<file path="config.mk">
export PLATFORM = ihp-sg13g2
export DESIGN_NAME = pc_sequencer
export DESIGN_NICKNAME = d
export VERILOG_FILES = /design/src/rtl/pc_seq_pkg.sv /design/src/rtl/pc_hold_timer.sv /design/src/rtl/pc_sequencer.sv
export SDC_FILE = /design/constraint.sdc
export NUM_CORES = 1
export LEC_CHECK = 0
export BUFFER_PORTS_ARGS = -buffer_cell sg13g2_buf_2
export CAP_MARGIN = 20
export CORE_MARGIN = 25
export CORE_UTILIZATION = 30
export CTS_CLUSTER_SIZE = 8
export DETAILED_ROUTE_END_ITERATION = 6
export PLACE_DENSITY_LB_ADDON = 0.1
export REMOVE_ABC_BUFFERS = 1
export SETUP_SLACK_MARGIN = 0.5
export SLEW_MARGIN = 20
export SYNTH_ARGS = -nofsm -noshare
export SYNTH_HDL_FRONTEND = slang
export SYNTH_SLANG_ARGS = --single-unit
</file>
<file path="constraint.sdc">
create_clock -name clk -period 1.6 [get_ports clk]
set_clock_uncertainty 0.2 [all_clocks]
set_input_delay 0.16 -clock clk [delete_from_list [all_inputs] [get_ports clk]]
set_output_delay 0.16 -clock clk [all_outputs]
set_load 0.02 [all_outputs]
</file>
<file path="src/rtl/pc_seq_pkg.sv">
// Shared types and helpers for the fetch-address sequencer.
package pc_seq_pkg;

    typedef enum logic [1:0] {
        HOLD = 2'd0,
        RUN  = 2'd1,
        HALT = 2'd2
    } pc_state_t;

    localparam int HOLD_CNT_W = 4;

    // Number of PC low bits that must be zero for an aligned fetch.
    function automatic int pc_align_bits(input int instr_bytes);
        return $clog2(instr_bytes);
    endfunction

endpackage

</file>
<file path="src/rtl/pc_hold_timer.sv">
// Post-reset hold counter: done rises on the last HOLD cycle so the FSM leaves HOLD next edge.
module pc_hold_timer
    import pc_seq_pkg::*;
#(
    parameter int HOLD_CYCLES = 1
) (
    input  logic clk,
    input  logic reset,
    input  logic en,
    output logic done
);

    localparam logic [HOLD_CNT_W-1:0] LAST_CNT =
        HOLD_CNT_W'((HOLD_CYCLES == 0) ? 0 : HOLD_CYCLES - 1);

    logic [HOLD_CNT_W-1:0] cnt_q;
    logic [HOLD_CNT_W-1:0] cnt_d;

    assign done = (HOLD_CYCLES == 0) || (cnt_q == LAST_CNT);

    always_comb begin
        cnt_d = cnt_q;
        if (en && !done) begin
            cnt_d = cnt_q + HOLD_CNT_W'(1);
        end
    end

    always_ff @(posedge clk) begin
        if (reset) begin
            cnt_q <= '0;
        end else begin
            cnt_q <= cnt_d;
        end
    end

endmodule

</file>
<file path="src/rtl/pc_sequencer.sv">
// Fetch-address generator: reset hold, valid/ready fetch stream, trap/redirect with epoch tagging, halt/resume.
// Build option PC_MISALIGN_TRAP_EN: misaligned redirect targets trap instead of being truncated.
module pc_sequencer
    import pc_seq_pkg::*;
#(
    parameter int              XLEN         = 32,
    parameter int              INSTR_BYTES  = 4,
    parameter logic [XLEN-1:0] RESET_VECTOR = '0,
    parameter int              RESET_HOLD   = 1,
    parameter int              EPOCH_W      = 2
) (
    input  logic               clk,
    input  logic               reset,
    input  logic               fetch_ready,
    output logic               fetch_valid,
    output logic [XLEN-1:0]    fetch_pc,
    output logic [EPOCH_W-1:0] fetch_epoch,
    input  logic               redirect_valid,
    input  logic [XLEN-1:0]    redirect_pc,
    input  logic               trap_valid,
    input  logic [XLEN-1:0]    trap_vector,
    input  logic               halt_req,
    input  logic               resume,
    output logic               halted,
    output logic               misalign
);

    localparam int              PC_ALIGN_BITS = pc_align_bits(INSTR_BYTES);
    localparam logic [XLEN-1:0] LOW_MASK      = XLEN'((1 << PC_ALIGN_BITS) - 1);
    localparam logic [XLEN-1:0] PC_STEP       = XLEN'(INSTR_BYTES);

    pc_state_t          state_q, state_d;
    logic [XLEN-1:0]    pc_q, pc_d;
    logic [EPOCH_W-1:0] epoch_q, epoch_d;
    logic               misalign_q, misalign_d;
    logic               hold_done;
    logic               redir_bad;
    logic [XLEN-1:0]    redir_target;

    pc_hold_timer #(
        .HOLD_CYCLES(RESET_HOLD)
    ) u_hold_timer (
        .clk  (clk),
        .reset(reset),
        .en   (state_q == HOLD),
        .done (hold_done)
    );

`ifdef PC_MISALIGN_TRAP_EN
    assign redir_bad    = |(redirect_pc & LOW_MASK);
    assign redir_target = redirect_pc;
`else
    // Without the trap option the target is silently aligned down.
    assign redir_bad    = 1'b0;
    assign redir_target = redirect_pc & ~LOW_MASK;
`endif

    always_comb begin
        state_d    = state_q;
        pc_d       = pc_q;
        epoch_d    = epoch_q;
        misalign_d = 1'b0;
        case (state_q)
            HOLD: begin
                if (hold_done) begin
                    state_d = RUN;
                end
            end
            RUN, HALT: begin
                if (trap_valid) begin
                    pc_d    = trap_vector;
                    epoch_d = epoch_q + EPOCH_W'(1);
                end else if (redirect_valid) begin
                    epoch_d = epoch_q + EPOCH_W'(1);
                    if (redir_bad) begin
                        pc_d       = trap_vector;
                        misalign_d = 1'b1;
                    end else begin
                        pc_d = redir_target;
                    end
                end else if (state_q == RUN && fetch_ready) begin
                    pc_d = pc_q + PC_STEP;
                end
                // Resume wins over a simultaneous halt request while halted.
                if (state_q == RUN && halt_req) begin
                    state_d = HALT;
                end else if (state_q == HALT && resume) begin
                    state_d = RUN;
                end
            end
            default: begin
                state_d = HOLD;
            end
        endcase
    end

    always_ff @(posedge clk) begin
        if (reset) begin
            state_q    <= HOLD;
            pc_q       <= RESET_VECTOR;
            epoch_q    <= '0;
            misalign_q <= 1'b0;
        end else begin
            state_q    <= state_d;
            pc_q       <= pc_d;
            epoch_q    <= epoch_d;
            misalign_q <= misalign_d;
        end
    end

    assign fetch_valid = (state_q == RUN);
    assign halted      = (state_q == HALT);
    assign fetch_pc    = pc_q;
    assign fetch_epoch = epoch_q;
    assign misalign    = misalign_q;

endmodule

</file>
==> results of run 1 <==
==> power by group <==
part	switching, mW	internal [mW]
sequential	0.0348	1.46
combinational	0.342	0.344
clock	0.249	0.207
total	0.626	2.01
==> synth_stat cells (4+ instances only) <==
| master | count |
|---|---|
| o21ai_1 | 45 |
| dfrbpq_1 | 40 |
| nor2_1 | 34 |
| a21oi_1 | 32 |
| nand3_1 | 24 |
| buf_1 | 21 |
| nand2_1 | 20 |
| a22oi_1 | 19 |
| a21o_1 | 16 |
| nand4_1 | 15 |
| inv_1 | 14 |
| a221oi_1 | 11 |
| and2_1 | 10 |
| nand2b_1 | 10 |
| nor2b_1 | 8 |
| nor4_1 | 8 |
| or2_1 | 7 |
| nor3_1 | 6 |
| or3_1 | 6 |
| and3_1 | 5 |
| and4_1 | 4 |
| buf_2 | 4 |
| mux2_1 | 4 |
| xor2_1 | 4 |
==> final cells by class <==
| type | count | area [µm²] | area share (%) |
|---|---|---|---|
| multi-input combinational | 294 | 3080 | 37.7 |
| timing repair buffer | 247 | 2620 | 32.0 |
| sequential | 40 | 1970 | 24.1 |
| tie | 41 | 298 | 3.64 |
| clock buffer | 9 | 131 | 1.60 |
| inverter | 14 | 76.2 | 0.931 |
==> registers in the layout, indices dropped and copies added, names as in the netlist <==
| name | cells |
|---|---|
| state_q | 2 |
| u_hold_timer.cnt_q | 4 |
| fetch_epoch | 2 |
| fetch_pc | 32 |
==> logic make-up after synthesis <==
logic type      synth area share, %
flops                          37.8
simple gates                   29.1
mux                            1.40
xor+xnor                       1.40
buf+inv                        5.57
compound gates                 24.5
other cells                   0.280
==> worst min-delay path, stage by stage <==
cell and delay, ns:
buf_2 0.06, a22oi_1 0.07, nor2_1 0.04, a21oi_1 0.05, o21ai_1 0.05
==> final timing paths <==
kind                                  from                        end  slack (ns)  depth (start not counted)
setup / recovery  fetch_pc[3]$_SDFFE_PP0P_  fetch_pc[23]$_SDFFE_PP0P_        0.16                          8
hold reg to reg   fetch_pc[0]$_SDFFE_PP0P_   fetch_pc[0]$_SDFFE_PP0P_        0.11                          2
setup reg to reg  fetch_pc[3]$_SDFFE_PP0P_  fetch_pc[23]$_SDFFE_PP0P_        0.16                          8
hold / removal             redirect_pc[22]  fetch_pc[22]$_SDFFE_PP0P_        0.01                          5
==> cells in the final DEF (no fill, tap or decap), types with 2 or more instances in the layout <==
master and instances:
nand2b_1 10, and3_1 5, buf_1 65, dfrbpq_2 7, nor2b_2 2, dlygate4sd3_1 25
and4_1 2, nor2b_1 6, a21oi_1 27, a221oi_1 11, and2_1 9, nand4_1 15
buf_8 11, mux2_1 4, buf_16 3, buf_4 18, o21ai_1 45, nor3_2 4
tiehi 40, inv_1 14, nor4_2 8, nor3_1 2, a21oi_2 5, dfrbpq_1 33
nand2_1 19, nand3_1 24, or4_1 3, and4_2 2, nor2_1 31, or2_1 7
buf_2 134, a21o_1 15, or3_1 6, nor2_2 3, xor2_1 4, a22oi_1 19
==> layer usage <==
| layer | vias up | wire, µm |
|---|---|---|
| Metal5 | - | 30 |
| Metal4 | 2 | 396 |
| Metal3 | 82 | 7460 |
| Metal2 | 1617 | 9470 |
| Metal1 | 1910 | - |
==> through the flow <==
stage	cell area (µm²)	cells
after detailed placement	6790	572
final	8180	645
after global routing	8180	645
after floorplan	5250	389
after CTS	7840	630
after global placement	6790	572
==> timing repair <==
item,4_1_cts,5_1_grt
endpoints found under the hold margin,19,0
pin swaps,36,32
hold buffers,25,0
gates resized for setup,56,40
setup buffers,24,15
endpoints found under the setup margin,38,48
==> key figures, run 1 <==
Status
  • Status: complete, no violations

Critical path
  • Worst path slowest cell: or4_1
  • Worst-path fanout max: 5
  • CP max stage delay: around 0.22 ns
  • Most frequent CP cell: buf_2
  • Worst path cell trace: nand4_1 > buf_2 > or4_1 > buf_2 > buf_8 > o21ai_1 > a21oi_1 > a21o_1
  • Bufs and invs on worst path: 3
  • CP delay by family, top: simple AND/OR/NAND/NOR gates
  • Crit path DAT: between 1 and 1.5 ns
  • WS Path Type: reg -> reg
  • Crit end category: flip-flop
  • WP data required: about 1.5 ns
  • Setup crit start kind: flip-flop

Cells and area
  • Number of diodes: 0
  • Fill cell total of the finished layout: between 1000 and 1500
  • Share of cells above drive strength 1: a little under a third
  • Area growth syn-to-layout: 57.8%
  • Nets: approximately 720
  • Core Util, Final: ~49%

Synthesis
  • Synth area leaders: dfrbpq_1 (38%), o21ai_1 (7.9%), a21oi_1 (5.6%)
  • Yosys reg bits: 40
  • Synth Warn #: 1
  • Netlist cell types: 31
  • Mean Syn Cell Area: about 14 µm²
  • Seq/Total Area, Yosys: between 30% and 40%
  • Synth area leader: dfrbpq_1
  • Main synth FF type: dfrbpq_1
  • Cell Area, Synth: between 5000 and 6000 µm²
  • Synth Instances: 376
  • Share of the synthesized area in the top cell type: between 30% and 40%

Floorplan
  • # IOs: about 110
  • Starting Density: 30.9%
  • # Taps: 0
  • Die W: approximately 180 µm
  • Core ar.: 16800 µm²
  • Row count: 34
  • Die area: 32900 µm²
  • Die height: between 150 and 200 µm

Clocking
  • CTS clock-pin slew for the worst setup and hold paths: about 0.05 ns
  • Clock Latency Late Sink: 0.24 ns
  • CTS root buffer: buf_4
  • TritonCTS clock tree: built
  • TritonCTS Buffers: 9
  • H-tree depth: 3
  • Clock tree buffer depth: 2
  • Clock sink count: 40

Global route
  • Initial antenna violation count: 0
  • Vias in the first global route: between 3000 and 4000
  • GRT Metal2 Usage: 18.2%
  • Largest net degree at the start of global routing: 9
  • Global-route wire length before repair: about 26 mm
  • Grt Metal3 use: ~11%
  • GRT Metal4 Usage: 0%
  • GRT Residual Overflow: 0
  • Total GRT Usage: under 10%
  • Gr busiest metal: Metal2

STA
  • Hold WS: 0.0106 ns
  • Setup TNS Final: 0 ns
  • Setup ws final: 0.165 ns
  • Max-slew violations: 0
  • Rel. slew slack: between 90% and 100%
  • Max-fanout violation count: 0
  • Fin. Hold Viols: 0
  • RSZ-0062 raised after global routing: true
  • Slew @ Worst Pin: 0.224 ns
  • Fin crit share: 89.7%
  • Clock period minus worst slack: between 1 and 1.5 ns
  • Fmax: approximately 700 MHz
  • Final setup viols: 0

Placement
  • Placed wire-length estimate: approximately 14 mm
  • IO buf count: roughly 100
  • Pre-CTS setup slack: approximately 0.048 ns
  • GPL Wtd Cong: slightly above 0.5

Detailed routing
  • Drt wl/cell: roughly 27 µm
  • DRT iter0 DRCs: approximately 160
  • Via count: around 3600
  • DRC viols: 0
  • Number of routed nets with antenna violations: 0
  • WL final: between 15 and 20 mm
  • Drt pass-1 iters: 4
  • Vias per cell: ~5.6

Pwr
  • Peak supply drop: between 4 and 5 mV
  • Pwr Total: around 2.6 mW
  • Power Density: roughly 320 nW/µm²
  • Lkg Pwr: slightly below 600 nW

Worst hold path
  • Hold Crit Class: in -> reg

Run
  • Max-cap violations: 0
Power figures use the tool's default switching activity.
==> inputs of run 2 (changes only) <==
SETUP_SLACK_MARGIN = 0.05   (was 0.5)
==> run 2 against run 1 <==
Sequential share of layout area up 2.2 points. Non-clock buffer count down 30. Core utilization down 4.3 points. Highest routed layer unchanged.
==> key figures, run 2 (same netlist as run 1, synthesis figures left out) <==
Detailed routing
  • DRT Metal2 WL: ~8.8 mm
  • DRT iter0 DRCs: 173
  • Drt pass-1 iters: 4
  • DR WL Metal3: around 7.3 mm
  • Metal4 routed WL: 692 µm
  • Drt wl/cell: between 20 and 30 µm
  • Number of routed nets with antenna violations: 0
  • Vias per cell: ~5.7
  • Via count: 3511
  • WL final: about 17 mm
  • DRC viols: 0

STA
  • Slew @ Worst Pin: 0.309 ns
  • Clock period minus worst slack: approximately 1.5 ns
  • Fin crit share: just over 90%
  • Max-slew violations: 0
  • Final setup viols: 0
  • Max-fanout violation count: 0
  • Rel. slew slack: between 80% and 90%
  • Hold WS: 0.0174 ns
  • Setup TNS Final: 0 ns
  • RSZ-0062 raised after global routing: true
  • Setup ws final: 0.116 ns
  • Fin. Hold Viols: 0
  • Fmax: a little under 700 MHz

Clocking
  • CTS root buffer: buf_4
  • TritonCTS Buffers: 9
  • Clock sink count: 40
  • CTS clock-pin slew for the worst setup and hold paths: about 0.05 ns
  • TritonCTS clock tree: built
  • H-tree depth: 3
  • Clock tree buffer depth: 2
  • Clock Latency Late Sink: 0.23 ns

Critical path
  • R2r startpoint: fetch_pc[6]$_SDFFE_PP0P_
  • Worst-case reg-to-reg path depth: 7
  • WS Path Type: reg -> reg
  • WP data required: approximately 1.5 ns
  • Crit path DAT: between 1 and 1.5 ns
  • Reg-to-reg slack, setup: 0.12 ns
  • Setup crit start kind: flip-flop
  • Worst r2r dst: fetch_pc[30]$_SDFFE_PP0P_
  • Worst-path fanout max: 5
  • Crit end category: flip-flop

Status
  • Status: complete, no violations

Worst hold path
  • Hold Path End: fetch_pc[22]$_SDFFE_PP0P_
  • Worst Hold Depth: 5
  • Hold path start: redirect_pc[22]
  • Hold Crit Class: in -> reg

Placement
  • GPL Wtd Cong: slightly above 0.5
  • IO buf count: approximately 100
  • Placed wire-length estimate: between 10 and 15 mm
  • Placed cell area: slightly below 7000 µm²
  • Pre-CTS setup slack: around 0.048 ns
  • Inst Count DP: 572

Global route
  • Vias in the first global route: roughly 3600
  • Initial antenna violation count: 0
  • Total GRT Usage: slightly below 7%
  • GRT Residual Overflow: 0
  • Global-route wire length before repair: about 26 mm
  • Largest net degree at the start of global routing: 9

Pwr
  • Cell internal pwr: about 1.9 mW
  • Power Density: roughly 340 nW/µm²
  • Clock power share: ~18%
  • Comb power frac: between 20 and 25%
  • Lkg Pwr: just over 600 nW
  • Peak supply drop: about 5.4 mV
  • Psw: around 0.6 mW
  • Switching share of power: between 20% and 30%
  • Sequential share of power: 59.5%

Floorplan
  • Row count: 34
  • Die area: 32900 µm²
  • Die height: 181 µm
  • # IOs: 108
  • Die W: about 180 µm
  • Starting Density: roughly 31%
  • # Taps: 0
  • Core ar.: approximately 17000 µm²

Cells and area
  • Non-filler instance count after layout: 615
  • Max reg flops: 32
  • Most common cell after layout, fill and taps aside: buf_2
  • Number of diodes: 0
  • Finished Cell Area: between 7000 and 8000 µm²
  • Most frequent cells in the layout: buf_2 (118), buf_1 (70), o21ai_1 (45)
  • Nets: approximately 690
  • Share of cells above drive strength 1: between 20% and 30%
  • Area growth syn-to-layout: 43.9%

Run
  • Max-cap violations: 0
## run 2: cell types whose count changed in the layout (fill, tap and decap cells not counted), moves of 5 or more
cell	change
buf_4	-6
a21oi_2	-5
dfrbpq_1	+7
buf_2	-16
buf_1	+5
nor4_1	+5
dfrbpq_2	-7
a21oi_1	+5
nor4_2	-5
buf_8	-11
## run 2: stage by stage
step / utilization, % / total power, mW
finish: 44.5 / 2.50
global route: 44.5 / 2.63
CTS: 43.7 / 2.53
detailed placement: 40.5 / 2.03
global placement: 40.5 / 2.02
floorplan: - / 1.75
## run 2: repair_timing
| action | 4_1_cts | 5_1_grt |
|---|---|---|
| setup buffers | 0 | 8 |
| gates resized for setup | 1 | 8 |
| endpoints found under the hold margin | 19 | 1 |
| setup endpoints to repair | 2 | 18 |
| pin swaps | 0 | 4 |
| hold buffers | 25 | 1 |
| cloned | 0 | 0 |
## run 2: critical path, cell delays in order, from the launching register on
cell and delay (ns):
dfrbpq_1 0.22, nand4_1 0.14, buf_2 0.13, buf_1 0.08, nor4_1 0.29, a21oi_1 0.13, o21ai_1 0.10, o21ai_1 0.07
## run 2: area by class of cell
type                       instances  area (µm²)
clock buffer                       9         131
timing repair buffer             217        2050
sequential                        40        1960
tie                               41         298
fill                            1089        9320
multi-input combinational        294        2950
inverter                          14        76.2
## run 2: layer usage
| metal | track usage (%) | up-vias | share of wire [%] |
|---|---|---|---|
| Metal1 | - | 1849 | - |
| Metal2 | 17.7 | 1552 | 52 |
| Metal3 | 10.6 | 108 | 43 |
| Metal4 | 0.161 | 2 | 4.1 |
| Metal5 | 0 | - | 0.14 |
## run 2: worst max path at each step
| stage | startpoint | end | slack (ns) | depth (start not counted) |
|---|---|---|---|---|
| after global placement | fetch_pc[6]$_SDFFE_PP0P_ | fetch_pc[26]$_SDFFE_PP0P_ | 0.06 | 7 |
| after floorplan | trap_valid | fetch_pc[17]$_SDFFE_PP0P_ | -0.57 | 4 |
| after CTS | fetch_pc[4]$_SDFFE_PP0P_ | fetch_pc[17]$_SDFFE_PP0P_ | 0.07 | 6 |
| final | fetch_pc[6]$_SDFFE_PP0P_ | fetch_pc[30]$_SDFFE_PP0P_ | 0.12 | 7 |
| after global routing | fetch_pc[6]$_SDFFE_PP0P_ | fetch_pc[27]$_SDFFE_PP0P_ | 0.04 | 8 |
| after detailed placement | fetch_pc[17]$_SDFFE_PP0P_ | fetch_pc[29]$_SDFFE_PP0P_ | 0.05 | 6 |
## run 2: power groups by stage
stage	clock network [mW]	logic (mW)	registers (mW)
floorplan	0	0.192	1.56
global placement	0	0.521	1.50
detailed placement	0	0.523	1.51
CTS	0.473	0.564	1.49
global route	0.515	0.626	1.49
finish	0.452	0.563	1.49
==> inputs of run 3 (changes only) <==
ABC_AREA = 1   (was default)
RECOVER_POWER = 25   (was default)
==> run 3 against run 2 <==
The flow now finishes with violations (setup timing). Via count decreased by 17%. Sequential share of layout area increased by 1.2 points. Cell count decreased by 7.2%. Sequential cell count unchanged. Synthesized cell count decreased by 18%. Worst setup slack got worse by 0.78 ns. Worst hold slack got worse by 0.0078 ns. Area after synthesis decreased by 15%. Combinational power increased to 2.8 times the previous value. First-iteration DRC count decreased by 27%. Critical endpoint is now fetch_pc[31]$_SDFFE_PP0P_.
==> key figures, run 3 <==
Cells and area
  • Area growth syn-to-layout: 61.2%
  • Number of diodes: 0
  • Fill cell total of the finished layout: between 800 and 900
  • Core Util, Final: approximately half
  • Most frequent cells in the layout: buf_2 (104), buf_1 (84), a221oi_1 (47)
  • Max reg flops: 32
  • Most common cell after layout, fill and taps aside: buf_2
  • Multi-input gate area: roughly 2200 µm²
  • Non-filler instance count after layout: roughly 570
  • FF+latch area: about 2000 µm²
  • Share of cells above drive strength 1: roughly a quarter
  • Nets: about 640

Floorplan
  • # Taps: 0
  • Die area: roughly 30000 µm²
  • Row count: 31
  • Core ar.: between 10000 and 15000 µm²
  • Die height: about 170 µm
  • Die W: between 150 and 200 µm
  • # IOs: around 110
  • Starting Density: about 31%

STA
  • RSZ-0062 raised after global routing: true
  • Setup ws final: -0.667 ns
  • Max-fanout violation count: 0
  • Slew @ Worst Pin: ~0.19 ns
  • Final setup viols: 17
  • Fin. Hold Viols: 0
  • Max-slew violations: 0
  • Setup TNS Final: -7.31 ns
  • Rel. slew slack: 92.5%
  • Clock period minus worst slack: ~2.3 ns
  • Fmax: roughly 440 MHz
  • Fin crit share: 142%

Clocking
  • TritonCTS clock tree: built
  • TritonCTS Buffers: 9
  • Clock sink count: 40
  • Clock Latency Late Sink: between 0.2 and 0.25 ns
  • CTS root buffer: buf_4
  • H-tree depth: 3
  • CTS clock-pin slew for the worst setup and hold paths: roughly 0.040 ns
  • Clock tree buffer depth: 2

Global route
  • Vias in the first global route: slightly above 3000
  • Largest net degree at the start of global routing: 9
  • Total GRT Usage: under 10%
  • Global-route wire length before repair: between 20 and 25 mm
  • Initial antenna violation count: 0
  • GRT Residual Overflow: 0

Critical path
  • WP data required: approximately 1.5 ns
  • Worst-case reg-to-reg path depth: 16
  • R2r startpoint: fetch_pc[3]$_SDFFE_PP0P_
  • Worst r2r dst: fetch_pc[31]$_SDFFE_PP0P_
  • Worst-path fanout max: 5
  • WS Path Type: reg -> reg
  • Crit end category: flip-flop
  • Setup crit start kind: flip-flop
  • Crit path DAT: 2.17 ns
  • Reg-to-reg slack, setup: -0.67 ns

Placement
  • Placed wire-length estimate: ~11 mm
  • Inst Count DP: between 500 and 600
  • GPL Wtd Cong: 0.548
  • IO buf count: 104
  • Pre-CTS setup slack: -0.656 ns

Detailed routing
  • Number of routed nets with antenna violations: 0
  • Drt wl/cell: 23.8 µm
  • Via count: approximately 2900
  • DRT iter0 DRCs: about 130
  • WL final: approximately 14 mm
  • Drt pass-1 iters: 4
  • Vias per cell: 5.07
  • DRC viols: 0

Synthesis
  • Most common cell in the netlist: a221oi_1
  • Share of the synthesized area in the top cell type: roughly 44%
  • Synth Warn #: 1
  • Main synth FF type: dfrbpq_1
  • Yosys reg bits: 40
  • Netlist cell types: 25
  • Cell Area, Synth: between 4000 and 5000 µm²
  • Synth top cells by count: a221oi_1 (47), dfrbpq_1 (40), inv_1 (39)
  • Synth Instances: approximately 310
  • Seq/Total Area, Yosys: around 44%
  • Synth area leader: dfrbpq_1
  • Synth area leaders: dfrbpq_1 (44%), a221oi_1 (15%), nand2_1 (5.6%)
  • Mean Syn Cell Area: roughly 14 µm²

Status
  • Violations in the final reports: setup timing
  • Status: finished, violations left

Worst hold path
  • Hold path start: trap_vector[17]
  • Hold Crit Class: in -> reg
  • Hold Path End: fetch_pc[17]$_SDFFE_PP0P_
  • Worst Hold Depth: 3

Run
  • Max-cap violations: 0

Pwr
  • Pwr Total: roughly 4.0 mW
  • Peak supply drop: between 8 and 9 mV
  • Power Density: about 560 nW/µm²
  • Lkg Pwr: approximately 470 nW
[run 3: cell type report]
class	count	area share (%)
multi-input cells	206	30.2
inverters	40	3.33
repair buffers	235	32.9
flip-flops and latches	40	27.5
tie cells	41	4.17
clock buffers	9	1.83
[run 3: cells by family (layout without fill, tap and decap cells)]
group           Yosys count  in the layout  synth area share [%]
buf+inv                  59            284                  8.11
compound gates           91             91                  24.5
other cells               2             41                 0.328
flops                    40             40                  44.3
simple gates            114            114                  22.5
xor+xnor                  1              1                 0.328
[run 3: metrics by stage]
step	cell area, µm²	hold WS [ns]
after floorplan	4570	0.0127
after global placement	6080	0.0875
after detailed placement	6080	0.0885
after CTS	6950	0.00305
after global routing	7140	0.00575
final	7140	0.00961
[run 3: how the worst max path moves through the flow]
stage	cells past startpoint	to	slack (ns)	startpoint
after CTS	15	fetch_pc[30]$_SDFFE_PP0P_	-0.66	fetch_pc[3]$_SDFFE_PP0P_
after detailed placement	15	fetch_pc[30]$_SDFFE_PP0P_	-0.66	fetch_pc[3]$_SDFFE_PP0P_
after global routing	15	fetch_pc[30]$_SDFFE_PP0P_	-0.90	fetch_pc[5]$_SDFFE_PP0P_
after floorplan	8	fetch_pc[3]$_SDFFE_PP0P_	-0.82	trap_valid
after global placement	15	fetch_pc[30]$_SDFFE_PP0P_	-0.56	fetch_pc[3]$_SDFFE_PP0P_
final	16	fetch_pc[31]$_SDFFE_PP0P_	-0.67	fetch_pc[3]$_SDFFE_PP0P_
[run 3: metal layers]
metal,wire (µm),part of all wire [%],up-vias,global-route usage (%)
Metal1,-,-,1637,-
Metal2,7570,56,1229,15.5
Metal3,5870,43,31,9.86
Metal4,133,0.98,0,0
Metal5,0,0,-,0
[run 3: repair_timing]
item                                    4_1_cts  5_1_grt
endpoints found under the hold margin        29        2
setup buffers                                 8       10
hold buffers                                 41        2
gates resized for setup                       7       31
pin swaps                                    11       12
endpoints found under the setup margin       17       25
[run 3: critical path, cell delays in order, from the launching register on]
cell,delay (ns)
dfrbpq_1,0.19
nand2_2,0.06
nor3_2,0.09
nand4_1,0.15
nor3_2,0.12
nand4_1,0.16
nor3_2,0.13
nand4_1,0.19
nor3_2,0.11
nand4_1,0.11
buf_2,0.11
nor3_2,0.14
buf_1,0.12
nand3_1,0.07
nand2b_1,0.06
nand3_1,0.08
a21oi_1,0.07
[run 3: power by group]
group / switching (mW) / internal (mW)
clock: 0.231 / 0.206
sequential: 0.159 / 1.81
combinational: 0.899 / 0.667
